==> src/rtl/read_fmap_pkg.sv <==
// Shared definitions for the feature-pad read side: FSM encodings, credit
// limit and the address widths agreed with the fmap loader.
package read_fmap_pkg;

    typedef enum logic [1:0] {
        IDLE  = 2'b00,
        READ  = 2'b01,
        DRAIN = 2'b11
    } state_t;

    localparam int F_PAD_AW = 8;
    localparam int W_PAD_AW = 8;

    // Buffer occupancy plus reads in flight may never exceed this.
    localparam int CREDIT_LIMIT = 3;

endpackage

==> src/rtl/read_fmap_fifo.sv <==
// Small show-ahead FIFO: head entry is visible on rdata while not empty,
// and reads as zero when empty.
module read_fmap_fifo
    import read_fmap_pkg::*;
#(
    parameter int DEPTH_WIDTH = 2,
    parameter int DATA_WIDTH  = 18
) (
    input  logic                  clk,
    input  logic                  rst_n,
    input  logic                  push,
    input  logic [DATA_WIDTH-1:0] wdata,
    input  logic                  pop,
    output logic [DATA_WIDTH-1:0] rdata,
    output logic                  empty,
    output logic [DEPTH_WIDTH:0]  count
);

    localparam int DEPTH = 1 << DEPTH_WIDTH;

    logic [DATA_WIDTH-1:0]  mem [DEPTH];
    logic [DEPTH_WIDTH-1:0] wr_ptr;
    logic [DEPTH_WIDTH-1:0] rd_ptr;
    logic                   full;
    logic                   do_push;
    logic                   do_pop;

    assign empty   = (count == '0);
    assign full    = (count == (DEPTH_WIDTH+1)'(DEPTH));
    assign do_pop  = pop && !empty;
    assign do_push = push && (!full || do_pop);
    assign rdata   = empty ? '0 : mem[rd_ptr];

    always_ff @(posedge clk or negedge rst_n) begin
        if (!rst_n) begin
            wr_ptr <= '0;
            rd_ptr <= '0;
            count  <= '0;
        end else begin
            if (do_push) wr_ptr <= wr_ptr + 1'b1;
            if (do_pop)  rd_ptr <= rd_ptr + 1'b1;
            case ({do_push, do_pop})
                2'b10:   count <= count + 1'b1;
                2'b01:   count <= count - 1'b1;
                default: count <= count;
            endcase
        end
    end

    // Storage carries data only; validity lives in the pointers.
    always_ff @(posedge clk) begin
        if (do_push) mem[wr_ptr] <= wdata;
    end

endmodule

==> src/rtl/read_fmap.sv <==
// Feature scratch-pad reader: walks sliding windows (stride 1), issues pad
// reads under credit and writer gating, and streams tagged pixels to the PE.
module read_fmap
    import read_fmap_pkg::*;
#(
    parameter int DATA_WIDTH           = 16,
    parameter int ADDRESSWIDTH_F_PAD   = F_PAD_AW,
    parameter int ADDRESSWIDTH_W_PAD   = W_PAD_AW,
    parameter int OUT_FIFO_DEPTH_WIDTH = 2
) (
    input  logic                          clk,
    input  logic                          rst_n,
    input  logic                          read_start,
    input  logic                          stream_mode,
    input  logic [ADDRESSWIDTH_F_PAD-1:0] pixel_point,
    input  logic [ADDRESSWIDTH_F_PAD-1:0] out_num,
    input  logic [ADDRESSWIDTH_W_PAD-1:0] weight_num,
    input  logic [ADDRESSWIDTH_F_PAD-1:0] wr_addr,
    input  logic [DATA_WIDTH-1:0]         pad_rdata,
    output logic [ADDRESSWIDTH_F_PAD-1:0] raddra_ifmap,
    output logic [DATA_WIDTH-1:0]         fmap_to_pe,
    output logic                          fmap_valid,
    input  logic                          pe_ready,
    output logic                          fmap_last_k,
    output logic                          fmap_last,
    output logic                          busy,
    output logic                          read_done
);

    localparam int AF = ADDRESSWIDTH_F_PAD;
    localparam int AW = ADDRESSWIDTH_W_PAD;
    localparam int CW = OUT_FIFO_DEPTH_WIDTH + 2;

    state_t state, state_nxt;

    logic [AF-1:0] pixel_point_q;
    logic [AF-1:0] out_num_q;
    logic [AW-1:0] weight_num_q;
    logic          stream_mode_q;
    logic [AF-1:0] o_cnt;
    logic [AW-1:0] k_cnt;

    logic [AF-1:0] rd_addr;
    logic          k_end;
    logic          o_end;
    logic          degen;
    logic          gate_ok;
    logic          credit_ok;
    logic          issue;
    logic          fire;
    logic [CW-1:0] credit_used;

    logic          vld_p0, last_k_p0, last_p0;
    logic          vld_p1, last_k_p1, last_p1;

    logic [DATA_WIDTH+1:0]         fifo_rdata;
    logic                          fifo_empty;
    logic [OUT_FIFO_DEPTH_WIDTH:0] fifo_count;

    assign rd_addr = pixel_point_q + o_cnt + AF'(k_cnt);
    assign k_end   = (k_cnt == weight_num_q - AW'(1));
    assign o_end   = (o_cnt == out_num_q - AF'(1));
    assign degen   = (out_num_q == '0) || (weight_num_q == '0);
    assign gate_ok = !stream_mode_q || (rd_addr < wr_addr);

    assign fmap_valid  = !fifo_empty;
    assign fire        = fmap_valid && pe_ready;
    assign fmap_to_pe  = fifo_rdata[DATA_WIDTH-1:0];
    assign fmap_last_k = fifo_rdata[DATA_WIDTH];
    assign fmap_last   = fifo_rdata[DATA_WIDTH+1];
    assign busy        = (state != IDLE);

    // A pop this cycle frees its slot before the new read can land.
    assign credit_used = CW'(fifo_count) + CW'(vld_p0) + CW'(vld_p1) - CW'(fire);
    assign credit_ok   = (credit_used < CW'(CREDIT_LIMIT));

    always_comb begin
        state_nxt = state;
        issue     = 1'b0;
        read_done = 1'b0;
        case (state)
            IDLE: begin
                if (read_start) state_nxt = READ;
            end
            READ: begin
                if (degen) begin
                    read_done = 1'b1;
                    state_nxt = IDLE;
                end else if (credit_ok && gate_ok) begin
                    issue = 1'b1;
                    if (k_end && o_end) state_nxt = DRAIN;
                end
            end
            DRAIN: begin
                if (fire && fmap_last) begin
                    read_done = 1'b1;
                    state_nxt = IDLE;
                end
            end
            default: state_nxt = IDLE;
        endcase
    end

    always_ff @(posedge clk or negedge rst_n) begin
        if (!rst_n) begin
            state         <= IDLE;
            pixel_point_q <= '0;
            out_num_q     <= '0;
            weight_num_q  <= '0;
            stream_mode_q <= 1'b0;
            o_cnt         <= '0;
            k_cnt         <= '0;
            raddra_ifmap  <= '0;
        end else begin
            state <= state_nxt;
            if (state == IDLE && read_start) begin
                pixel_point_q <= pixel_point;
                out_num_q     <= out_num;
                weight_num_q  <= weight_num;
                stream_mode_q <= stream_mode;
                o_cnt         <= '0;
                k_cnt         <= '0;
            end else if (issue) begin
                raddra_ifmap <= rd_addr;
                if (k_end) begin
                    k_cnt <= '0;
                    o_cnt <= o_cnt + 1'b1;
                end else begin
                    k_cnt <= k_cnt + 1'b1;
                end
            end
        end
    end

    // p0: address on the pad port; p1: pad_rdata valid, pushed next edge.
    always_ff @(posedge clk or negedge rst_n) begin
        if (!rst_n) begin
            vld_p0    <= 1'b0;
            last_k_p0 <= 1'b0;
            last_p0   <= 1'b0;
            vld_p1    <= 1'b0;
            last_k_p1 <= 1'b0;
            last_p1   <= 1'b0;
        end else begin
            vld_p0    <= issue;
            last_k_p0 <= issue && k_end;
            last_p0   <= issue && k_end && o_end;
            vld_p1    <= vld_p0;
            last_k_p1 <= last_k_p0;
            last_p1   <= last_p0;
        end
    end

    read_fmap_fifo #(
        .DEPTH_WIDTH (OUT_FIFO_DEPTH_WIDTH),
        .DATA_WIDTH  (DATA_WIDTH + 2)
    ) u_out_fifo (
        .clk   (clk),
        .rst_n (rst_n),
        .push  (vld_p1),
        .wdata ({last_p1, last_k_p1, pad_rdata}),
        .pop   (fire),
        .rdata (fifo_rdata),
        .empty (fifo_empty),
        .count (fifo_count)
    );

endmodule

==> config.mk <==
export PLATFORM = ihp-sg13g2
export DESIGN_NAME = read_fmap
export DESIGN_NICKNAME = d
export VERILOG_FILES = /design/src/rtl/read_fmap_pkg.sv /design/src/rtl/read_fmap_fifo.sv /design/src/rtl/read_fmap.sv
export SDC_FILE = /design/constraint.sdc
export NUM_CORES = 1
export LEC_CHECK = 0
export BUFFER_PORTS_ARGS = -buffer_cell sg13g2_buf_2
export CORE_AREA = 18 18 218 221
export DETAILED_ROUTE_END_ITERATION = 12
export DIE_AREA = 0 0 236 239
export GPL_ROUTABILITY_DRIVEN = 0
export PLACE_DENSITY = 0.62
export SLEW_MARGIN = 15
export SYNTH_ARGS = -nofsm -noshare
export SYNTH_HDL_FRONTEND = slang
export SYNTH_SLANG_ARGS = --single-unit
export TNS_END_PERCENT = 5
==> constraint.sdc <==
create_clock -name clk -period 2.4 [get_ports clk]
set_input_delay 0.24 -clock clk [delete_from_list [all_inputs] [get_ports clk]]
set_output_delay 0.24 -clock clk [all_outputs]
set_load 0.005 [all_outputs]
Word level (Yosys, flattened, before mapping):

Memory sizes are Yosys's and may differ from the RTL's.
Index checks and enable logic that the tools add are counted.

* bits in registers: 64
* bits in writable memories: 72
* bits of input ports: 53
* logic and storage cells: 93
* memories kept: 1

* add/subtract/negate cells: 13
* order comparisons: 2
* equality and inequality tests: 11
* multiplexer cells: 22
* bitwise operators: 1
* reduce and logical (&&, ||, !) cells: 26

Memories
* u_out_fifo.mem: words 4, bits a word 18, read ports 1, clocked after memory_dff 0, wr ports 1, line read_fmap_fifo.sv:21 `logic [DATA_WIDTH-1:0] mem [DEPTH];`

Operators with widths (count)
* 8-bit 2-to-1 mux: 6
* 18-bit 2-to-1 mux: 1
* 8-bit by 1-bit adder with 8-bit output (second input constant): 2
* 8-bit adder: 2
* 8-bit == test: 2
* 8-bit zero test: 2
* 8-bit by 1-bit subtractor with 8-bit output (second input constant): 2
* 2-bit 2-to-1 mux: 5
* 1-bit logical AND: 9
* 8-bit < comparator: 1
* 2-bit nonzero test: 4
* 1-bit 2-to-1 mux: 7
* 3-bit != test (second input constant): 2
* 2-bit case mux with 3 select lines: 1
* 3-bit case mux with 2 select lines: 1
* 2-bit by 1-bit adder with 2-bit output (second input constant): 2
* 3-bit by 1-bit adder with 4-bit output: 1
* 4-bit by 1-bit adder with 4-bit output: 1
* 2-bit by 1-bit == test with 1-bit output (second input constant): 2
* 2-bit == test (second input constant): 2
* 4-bit by 2-bit < comparator with 1-bit output (second input constant): 1
* 2-bit != test (second input constant): 2
* 2-bit AND reduction: 2
* 4-bit AND reduction: 1
* 10 further kinds: 14

Logic depth before layout (Yosys ltp):

Gate-level depths: netlist (run 1).

* depth in word-level cells: 11
* depth in mapped cells: 18
* depth with buffers taken out: 13

Modules after synthesis:

Synthesis (run 1) repeated with hierarchy kept, for this count alone.

* cells, all modules: 723
* area total of the unflattened synthesis: 14106.5 µm²

Modules (own cells, without submodules)
* read_fmap: times used 1, cells each 480, area an instance 7333.4 µm²
* read_fmap_fifo: times used 1, cells each 243, area an instance 6773.1 µm²

Worst setup path after synthesis (run 1):

OpenSTA, ideal clock, no wires.

* kind: register -> register
* start: reg k_cnt[3]
* end: reg o_cnt[5]
* setup time: 0.118 ns
* data arrival time: 1.992 ns
* required time: 2.282 ns
* setup slack: 0.290 ns
* stages on the path, launching flop included: 16
* path buffers: 2
* cell sequence: dfrbpq_1 buf_16 xnor2_1 xor2_1 nor4_2 nor2_2 nand2_2 mux2_1 a22oi_1 xnor2_1 a221oi_1 a21o_2 buf_16 inv_16 nand4_1 mux2_1

* cells in the longest elaborated chain, start to end: 9
* elaborated cells between the ends (all ways): 11
* classes of those cells: add/sub: 1; order compare: 1; eq/ne: 1; mux: 3; reduce/logical: 5

RTL lines
* from (decl): line read_fmap.sv:41 `logic [AW-1:0] k_cnt;`
* from (signal assigned): line read_fmap.sv:129 `k_cnt <= k_cnt + 1'b1;`
* 8-bit adder: line read_fmap.sv:60 `assign rd_addr = pixel_point_q + o_cnt + AF'(k_cnt);`
* 8-bit < comparator: line read_fmap.sv:64 `assign gate_ok = !stream_mode_q || (rd_addr < wr_addr);`
* 1-bit logical OR: line read_fmap.sv:64
* 1-bit logical AND: line read_fmap.sv:89 `end else if (credit_ok && gate_ok) begin`
* 1-bit 2-to-1 mux: line read_fmap.sv:89
* 1-bit 2-to-1 mux: line read_fmap.sv:86 `if (degen) begin`
* 1-bit 2-to-1 mux: line read_fmap.sv:81 `case (state)`
* 2-bit nonzero test (no line)
* 2-bit AND reduction (no line) (*)
* to (signal assigned): line read_fmap.sv:127 `o_cnt <= o_cnt + 1'b1;`
* to (decl): line read_fmap.sv:40 `logic [AF-1:0] o_cnt;`

Every way passes the cells marked *; elsewhere a longest branch is shown, timed or not.
A chain may end at the register's enable or synchronous reset.

Final worst setup path (run 1):

* start: reg pixel_point_q[3]
* end: reg k_cnt[6]

* cells in the longest elaborated chain, start to end: 9

RTL lines
* from (decl): line read_fmap.sv:36 `logic [AF-1:0] pixel_point_q;`
* from (signal assigned): line read_fmap.sv:117 `pixel_point_q <= pixel_point;`
* 8-bit adder (2 in a row): line read_fmap.sv:60
* 8-bit < comparator: line read_fmap.sv:64
* 1-bit logical OR: line read_fmap.sv:64
* 1-bit logical AND: line read_fmap.sv:89
* 1-bit 2-to-1 mux: line read_fmap.sv:89
* 1-bit 2-to-1 mux: line read_fmap.sv:86
* 1-bit 2-to-1 mux: line read_fmap.sv:81
* 2-bit nonzero test (no line)

Every way passes these cells.

==> results of run 1 <==
routing by layer:
layer	track usage	routed length [um]	vias up
Metal3	0.0944	10800	40
Metal2	0.146	14400	2397
Metal5	0	0	-
Metal1	-	-	3015
Metal4	0	176	0
logic make-up (layout without fill, tap and decap cells):
| group | Yosys count | count (layout) | share of synthesized area |
|---|---|---|---|
| mux | 130 | 130 | 0.197 |
| xor+xnor | 38 | 38 | 0.0401 |
| simple gates | 226 | 226 | 0.147 |
| other cells | 1 | 72 | 0.000527 |
| compound gates | 106 | 106 | 0.0767 |
| buf+inv | 74 | 231 | 0.0543 |
| flops | 136 | 136 | 0.484 |
registers in the layout, summed over array words and instances, names as in the netlist:
name and cells:
out_num_q 8, last_k_p0 1, raddra_ifmap 8, vld_p0 1, last_k_p1 1, o_cnt 8, last_p0 1, u_out_fifo.rd_ptr 2
stream_mode_q 1, u_out_fifo.wr_ptr 2, weight_num_q 8, u_out_fifo.count 3, pixel_point_q 8, state 2, vld_p1 1, k_cnt 8
u_out_fifo.mem 72, last_p1 1
power by group:
| part | switching [W] | internal [W] |
|---|---|---|
| logic | 0.00156 | 0.00199 |
| clock network | 0.000867 | 0.00198 |
| registers | 0.000428 | 0.00440 |
what timing repair did:
item                                    in CTS  in global routing
gates resized for setup                      0                  5
endpoints found under the setup margin       0                 28
setup buffers                                0                  4
cells in the mapped netlist (8+ instances only):
| cell type | number | area (um2) |
|---|---|---|
| dfrbpq_1 | 136 | 6660 |
| mux2_1 | 112 | 2030 |
| o21ai_1 | 53 | 481 |
| buf_1 | 42 | 305 |
| nor2_1 | 42 | 305 |
| nand2_1 | 35 | 254 |
| xnor2_1 | 31 | 450 |
| nor2b_1 | 30 | 272 |
| a21oi_1 | 26 | 236 |
| nand3_1 | 25 | 227 |
| and2_1 | 19 | 172 |
| mux4_1 | 18 | 686 |
| nand2b_1 | 18 | 163 |
| inv_1 | 15 | 81.6 |
| nor3_1 | 14 | 127 |
| a21o_1 | 11 | 140 |
| a22oi_1 | 9 | 97.6 |
| buf_4 | 8 | 116 |
| nand4_1 | 8 | 87.1 |
| nor4_1 | 8 | 87.1 |
cell type report:
cell class / instances / share of cell area
clock inverters: 8 / 0.00263
flip-flops and latches: 136 / 0.402
inverters: 16 / 0.00702
repair buffers: 158 / 0.0806
multi-input cells: 500 / 0.385
tie cells: 72 / 0.0316
clock buffers: 49 / 0.0909
critical path, cell delays in order, from the launching register on:
cell      delay, ns
dfrbpq_1       0.21
xnor2_1        0.17
xor2_1         0.24
nand2_1        0.10
o21ai_1        0.06
buf_4          0.14
a21o_1         0.13
nand3_1        0.09
a22oi_1        0.11
xnor2_1        0.15
a221oi_1       0.11
a21o_2         0.16
buf_8          0.10
inv_16         0.03
nand2b_1       0.19
o21ai_1        0.14
stage by stage:
step | cell area, um2 | worst slack, ns | cells | total power (W)
finish | 16600 | 0.129 | 939 | 0.0112
global route | 16600 | -0.0141 | 939 | 0.0118
CTS | 16500 | 0.0569 | 935 | 0.0113
detailed placement | 14900 | 0.0575 | 878 | 0.00836
global placement | 14900 | 0.129 | 878 | 0.00831
floorplan | 14300 | 0.290 | 782 | 0.00760
final timing paths:
path | startpoint | endpoint | slack, ns | cells past startpoint
setup / recovery | pixel_point_q[3]$_DFFE_PN0P_ | k_cnt[6]$_DFFE_PN0P_ | 0.13 | 15
hold / removal | weight_num[7] | weight_num_q[7]$_DFFE_PN0P_ | 0.04 | 3
setup reg to reg | pixel_point_q[3]$_DFFE_PN0P_ | k_cnt[6]$_DFFE_PN0P_ | 0.13 | 15
hold reg to reg | last_p0$_DFF_PN0_ | last_p1$_DFF_PN0_ | 0.20 | 0
max in group asynchronous | rst_n | u_out_fifo.rd_ptr[1]$_DFFE_PN0P_ | 1.70 | 3
min in group asynchronous | rst_n | o_cnt[6]$_DFFE_PN0P_ | 0.10 | 1
==> results.cfg, run 1 <==
[status]
status = finished with violations
violations = fanout limit

[power]
powerDensity_nw_per_um2 = 679
p_leak_nw = 1580
vdd_ir_drop_max_v = 0.00644

[global_routing]
grt_start_max_net_pins = 17
grt_pass1_wl_mm = 38.7
overflow = 0
antenna_found_initial = 0
grtUsageTotal = 0.0591
grt_pass1_vias = 5767

[clocking]
clock-root-buffer = buf_8
cts.sinks = 136
cts-hold-fix-buffers = 0
h-tree-depth = 5
cts.reportedPaths.clkPinSlew_ns = 0.02
numCtsBuffers = 49
cts_tree = built
clockBufferDepth = 3
clk_latency_ns = 0.38

[synth]
ys_warn_count = 1
avgSynthCellArea_um2 = 19.4
netlist_instances = 711
synth_area_um2 = 13800
ys.flop_type = dfrbpq_1
seq_area_frac_synth = 0.484
ys_ff_latch = 136
synth.distinct_cells = 39

[floorplanning]
die_height_um = 239
die_area_um2 = 56400
die_w_um = 236
tap_cells = 0
num_io_pins = 82
initial_core_util = 0.344
std_cell_rows = 53
core_um2 = 40000

[sta]
fin_skew_ns = 0.0167
fin_hold_ws_ns = 0.0405
max_slew_margin = 0.797
finalCriticalPeriod_ns = 2.27
tightest_slew_ns = 0.509
setup_viol = 0
slew_viol_final = 0
hold_viol_final = 0
fin_crit_sh = 0.946
grt_setup_unrepaired = true
drv_fanout = 1
fmax_mhz = 440
tns_ns = 0

[routing]
via_per_inst = 5.81
drc = 0
wl_per_cell_um = 26.9
dr.first_iter.drc_count = 217
first_pass_iters = 4
vias = 5452
ant_nets = 0
routed_wl_mm = 25.3

[setup_path]
critPathCaptureType = flip-flop
worstPathRequired_ns = 2.63
arrival_ns = 2.50
path_class = flip-flop to flip-flop
crit_fanout = 8
cp-start-kind = flip-flop

[final_layout]
multi_input_area_um2 = 6370
area.sequential_um2 = 6660
insertedDiodeCount = 0
drive_gt1_frac = 0.159
n_fill_cell = 2399
layout_commonest_cell = dfrbpq_1
nNetsFinal = 986
layout_common_cells = dfrbpq_1, mux2_1, buf_2, tiehi, buf_1
synthToLayoutAreaGrowth_pct = 20.2
post-route-util = 0.414

[job]
drv_cap = 0

[place]
io_buffer_count = 81
dp_hpwl_mm = 19.1

[hold_path]
hp-class = primary input to flip-flop
Note: power is estimated with default switching activity, not from simulation.
==> run 2, diff against run 1 <==
clock period = 2.6 ns   (was 2.4 ns; I/O delays follow)
==> run 2 against run 1 <==
Net effect: the flow still finishes with violations (fanout limit); clock skew shrank 0.0049 ns; sequential cell count is the same; clock-buffer cell count is the same; via count shrank 0.11%; setup slack gained 0.10 ns; core utilization shrank 0.13 points; register-to-register slack gained 0.10 ns; critical endpoint unchanged.
==> results.cfg, run 2 (synthesis gave the netlist of run 1 again) <==
[status]
status = finished with violations
violations = fanout limit

[hold_path]
min_to = out_num_q[7]$_DFFE_PN0P_
hp-class = primary input to flip-flop
holdPathStages = 3
hold_path.startpoint = out_num[7]

[sta]
drv_fanout = 1
tns_ns = 0
tightest_slew_ns = 0.651
fin_crit_sh = 0.911
slew_viol_final = 0
hold_viol_final = 0
finalCriticalPeriod_ns = 2.37
fmax_mhz = 422
max_slew_margin = 0.740
grt_setup_unrepaired = false
fin_skew_ns = 0.0118
setup_viol = 0

[setup_path]
slowest_delay_ns = 0.21
cp-start-kind = flip-flop
r2r_start = pixel_point_q[3]$_DFFE_PN0P_
path_class = flip-flop to flip-flop
worstPathRequired_ns = 2.82
timing.rr.end = k_cnt[6]$_DFFE_PN0P_
cp_cell_sequence = xnor2_1, xor2_1, buf_1, nor4_2, nor2_2, nand2_2, mux2_1, a22oi_1, xnor2_1, a221oi_1, a21o_2, buf_8, inv_16, nand2b_1, o21ai_1
critPathTopFamily = simple AND/OR/NAND/NOR gates
arrival_ns = 2.59
critPathCaptureType = flip-flop
r2r_slack_ns = 0.23
critPathBufInv = 3
crit_fanout = 7
rr_worst_depth = 15
crit_slowest_cell = dfrbpq_1
cpMostUsedCell = xnor2_1

[global_routing]
grt_pass1_vias = 5819
grtUsageTotal = 0.0588
antenna_found_initial = 0
grt_start_max_net_pins = 17
grt_pass1_wl_mm = 38.6
overflow = 0

[routing]
ant_nets = 0
wl_per_cell_um = 26.4
routed_wl_mm = 24.6
first_pass_iters = 4
drc = 0
via_per_inst = 5.85
vias = 5446
dr.first_iter.drc_count = 283

[clocking]
h-tree-depth = 5
clockBufferDepth = 3
clock-root-buffer = buf_8
cts.reportedPaths.clkPinSlew_ns = 0.03
cts_tree = built
numCtsBuffers = 49
cts-hold-fix-buffers = 0
cts.sinks = 136
clk_latency_ns = 0.37

[final_layout]
regMostFlops = u_out_fifo.mem
synthToLayoutAreaGrowth_pct = 19.8
nNetsFinal = 978
layout_common_cells = dfrbpq_1, mux2_1, buf_2, tiehi, buf_1
area.sequential_um2 = 6660
multi_input_area_um2 = 6350
insertedDiodeCount = 0
drive_gt1_frac = 0.157
n_fill_cell = 2411
post-route-util = 0.412
largest_reg_flops = 72
layout_commonest_cell = dfrbpq_1

[floorplanning]
tap_cells = 0
num_io_pins = 82
die_w_um = 236
std_cell_rows = 53
die_area_um2 = 56400
initial_core_util = 0.344
core_um2 = 40000
die_height_um = 239

[place]
io_buffer_count = 81
dp_hpwl_mm = 18.6

[power]
p_leak_nw = 1580
vdd_ir_drop_max_v = 0.0111
powerDensity_nw_per_um2 = 628

[job]
drv_cap = 0
[run 2: worst min-delay path, cell delays in order]
cell	delay (ns)
buf_2	0.06
nand2_1	0.03
o21ai_1	0.04
[run 2: power by group]
group          switching, W  internal, W  total [W]
logic               0.00143      0.00185    0.00328
registers          0.000385      0.00406    0.00445
clock network      0.000802      0.00183    0.00263
[run 2: layout make-up]
| cell class | count | share of cell area |
|---|---|---|
| Sequential cell | 136 | 0.404 |
| Multi-Input combinational cell | 500 | 0.385 |
| Clock buffer | 49 | 0.0912 |
| Timing Repair Buffer | 150 | 0.0787 |
| Tie cell | 72 | 0.0317 |
| Inverter | 16 | 0.00704 |
| Clock inverter | 8 | 0.00264 |
[run 2: layer usage]
metal   wire length (um)  vias to the layer above  track usage
Metal2             13600                     2369        0.149
Metal1                 -                     2984            -
Metal4               567                        2            0
Metal5                30                        -            0
Metal3             10400                       91       0.0918
[run 2: repair_timing]
item / 4_1_cts / 5_1_grt
setup buffers: 0 / 6
resized for setup: 0 / 0
setup endpoints to repair: 0 / 18
endpoints found under the hold margin: 0 / 0
[run 2: worst max-delay path by stage]
stage | cells past startpoint | slack [ns] | start | endpoint
4_1_cts | 14 | 0.04 | pixel_point_q[3]$_DFFE_PN0P_ | raddra_ifmap[0]$_DFFE_PN0P_
3_5_place_dp | 14 | 0.05 | pixel_point_q[3]$_DFFE_PN0P_ | raddra_ifmap[0]$_DFFE_PN0P_
3_3_place_gp | 14 | 0.14 | pixel_point_q[3]$_DFFE_PN0P_ | raddra_ifmap[0]$_DFFE_PN0P_
2_1_floorplan | 15 | 0.49 | k_cnt[3]$_DFFE_PN0P_ | o_cnt[5]$_DFFE_PN0P_
6_report | 15 | 0.23 | pixel_point_q[3]$_DFFE_PN0P_ | k_cnt[6]$_DFFE_PN0P_
5_1_grt | 15 | 0.04 | pixel_point_q[3]$_DFFE_PN0P_ | k_cnt[6]$_DFFE_PN0P_
[run 2: stage by stage]
step,cell area (um2),hold WS [ns],total power (W),std cells,setup WS [ns]
2_1_floorplan,14300,0.184,0.00702,782,0.490
6_report,16500,0.0540,0.0104,931,0.232
3_5_place_dp,14900,0.187,0.00769,868,0.0509
5_1_grt,16500,0.0394,0.0109,931,0.0361
3_3_place_gp,14900,0.185,0.00765,868,0.136
4_1_cts,16400,0.0278,0.0104,925,0.0400
==> run 3, diff against run 2 <==
CORE_AREA = 18 18 197 244   (was 18 18 218 221)
DIE_AREA = 0 0 215 262   (was 0 0 236 239)
==> run 3 against run 2 <==
Net effect: the run still ends with fanout limit unresolved; critical path type unchanged; non-clock buffer count down 8; die area decreased by 0.13%; via count up 0.11%; maximum frequency shrank 0.79%; largest cell class unchanged; first-iteration DRC count decreased by 24%; routed wire length fell by 0.84%; highest routed layer is now Metal4; sequential share of layout area increased by 0.29 points; clock-buffer cell count did not move.
==> results.cfg, run 3 (synthesis gave the netlist of run 1 again) <==
[sta]
tns_ns = 0
hold_viol_final = 0
grt_setup_unrepaired = false
layout_setup_ws_ns = 0.213
fmax_mhz = 419
fin_crit_sh = 0.918
max_slew_margin = 0.834
finalCriticalPeriod_ns = 2.39
setup_viol = 0
drv_fanout = 1
tightest_slew_ns = 0.417
fin_hold_ws_ns = 0.0542
slew_viol_final = 0
fin_skew_ns = 0.0117

[job]
drv_cap = 0

[hold_path]
hp-class = primary input to flip-flop
min_to = out_num_q[7]$_DFFE_PN0P_
hold_path.startpoint = out_num[7]
holdPathStages = 3

[setup_path]
worstPathRequired_ns = 2.84
cp_cell_sequence = xnor2_1, xor2_1, nor4_2, nor2_2, a21oi_2, a22oi_1, a22oi_1, xnor2_1, a221oi_1, a21o_2, inv_16, buf_2, nand3_1, mux2_1
slowest_delay_ns = 0.25
critPathTopFamily = compound AO/OA/AOI/OAI gates
path_class = flip-flop to flip-flop
rr_worst_depth = 14
critPathBufInv = 2
r2r_start = k_cnt[3]$_DFFE_PN0P_
cp-start-kind = flip-flop
arrival_ns = 2.63
crit_slowest_cell = a21o_2
crit_fanout = 7
timing.rr.end = o_cnt[1]$_DFFE_PN0P_
r2r_slack_ns = 0.21
critPathCaptureType = flip-flop

[clocking]
cts.sinks = 136
clock-root-buffer = buf_8
clk_latency_ns = 0.37
numCtsBuffers = 49
cts-hold-fix-buffers = 0
clockBufferDepth = 3
cts.reportedPaths.clkPinSlew_ns = 0.03
cts_tree = built
h-tree-depth = 5

[global_routing]
grt_pass1_vias = 5811
grt_pass1_wl_mm = 38.5
grtUsageTotal = 0.0587
grt_start_max_net_pins = 17
antenna_found_initial = 0
overflow = 0

[status]
violations = fanout limit
status = finished with violations

[routing]
ant_nets = 0
first_pass_iters = 6
drc = 0
wl_per_cell_um = 26.4
routed_wl_mm = 24.4
dr.first_iter.drc_count = 216
vias = 5452
via_per_inst = 5.91

[place]
pre_cts_ws_ns = 0.0103
dp_hpwl_mm = 18.5
dp.cells = 861
io_buffer_count = 81

[floorplanning]
die_height_um = 262
num_io_pins = 82
initial_core_util = 0.346
std_cell_rows = 59
die_area_um2 = 56300
die_w_um = 215
tap_cells = 0
core_um2 = 39800

[final_layout]
drive_gt1_frac = 0.154
largest_reg_flops = 72
insertedDiodeCount = 0
stdcell_count = 923
nNetsFinal = 970
layout_common_cells = dfrbpq_1, mux2_1, buf_2, tiehi, buf_1
layout_commonest_cell = dfrbpq_1
synthToLayoutAreaGrowth_pct = 19.0
regMostFlops = u_out_fifo.mem

[power]
p_leak_nw = 1570
powerDensity_nw_per_um2 = 626
vdd_ir_drop_max_v = 0.0117
-- run 3: cell count changes in the layout (fill, tap and decap cells not counted) --
cell	before	now
buf_1	61	58
buf_2	85	84
buf_4	1	0
buf_8	36	33
dfrbpq_1	136	135
dfrbpq_2	0	1
-- run 3: cell type report --
class	instances	area, um2
clock buffer	49	1500
fill	2394	23400
inverter	16	116
multi-input combinational	500	6350
timing repair buffer	142	1180
tie	72	523
clock inverter	8	43.5
sequential	136	6660
-- run 3: timing repair --
| item | 4_1_cts | 5_1_grt |
|---|---|---|
| endpoints found under the setup margin | 3 | 19 |
| pin swaps | 1 | 3 |
| resized for setup | 0 | 2 |
| setup buffers | 2 | 3 |
-- run 3: worst max-delay path by stage --
stage	startpoint	to	slack, ns	cells after the start
2_1_floorplan	k_cnt[3]$_DFFE_PN0P_	o_cnt[5]$_DFFE_PN0P_	0.49	15
3_3_place_gp	k_cnt[3]$_DFFE_PN0P_	o_cnt[1]$_DFFE_PN0P_	0.11	14
3_5_place_dp	k_cnt[3]$_DFFE_PN0P_	o_cnt[1]$_DFFE_PN0P_	0.01	14
4_1_cts	k_cnt[3]$_DFFE_PN0P_	o_cnt[1]$_DFFE_PN0P_	0.02	14
5_1_grt	k_cnt[1]$_DFFE_PN0P_	o_cnt[1]$_DFFE_PN0P_	0.003	15
6_report	k_cnt[3]$_DFFE_PN0P_	o_cnt[1]$_DFFE_PN0P_	0.21	14
-- run 3: routing by layer --
metal | up-vias | wire length [um] | share of wire | global-route usage
Metal2 | 2429 | 13600 | 0.56 | 0.148
Metal5 | - | 0 | 0 | 0
Metal1 | 2966 | - | - | -
Metal4 | 0 | 324 | 0.013 | 0
Metal3 | 57 | 10400 | 0.43 | 0.0918
-- run 3: worst register-to-register path, stage by stage (launching register included) --
cell,delay (ns)
dfrbpq_2,0.23
xnor2_1,0.18
xor2_1,0.20
nor4_2,0.23
nor2_2,0.14
a21oi_2,0.12
a22oi_1,0.10
a22oi_1,0.12
xnor2_1,0.13
a221oi_1,0.18
a21o_2,0.25
inv_16,0.05
buf_2,0.12
nand3_1,0.07
mux2_1,0.16
-- run 3: through the flow --
step | utilization | instance area, um2 | total power (W)
finish | 0.411 | 16400 | 0.0103
detailed placement | 0.372 | 14800 | 0.00768
CTS | 0.411 | 16400 | 0.0103
floorplan | - | 14300 | 0.00702
global route | 0.411 | 16400 | 0.0108
global placement | 0.372 | 14800 | 0.00764
-- run 3: power by group --
group          internal [W]  switching (W)
registers           0.00406       0.000398
clock network       0.00183       0.000760
logic               0.00177        0.00142
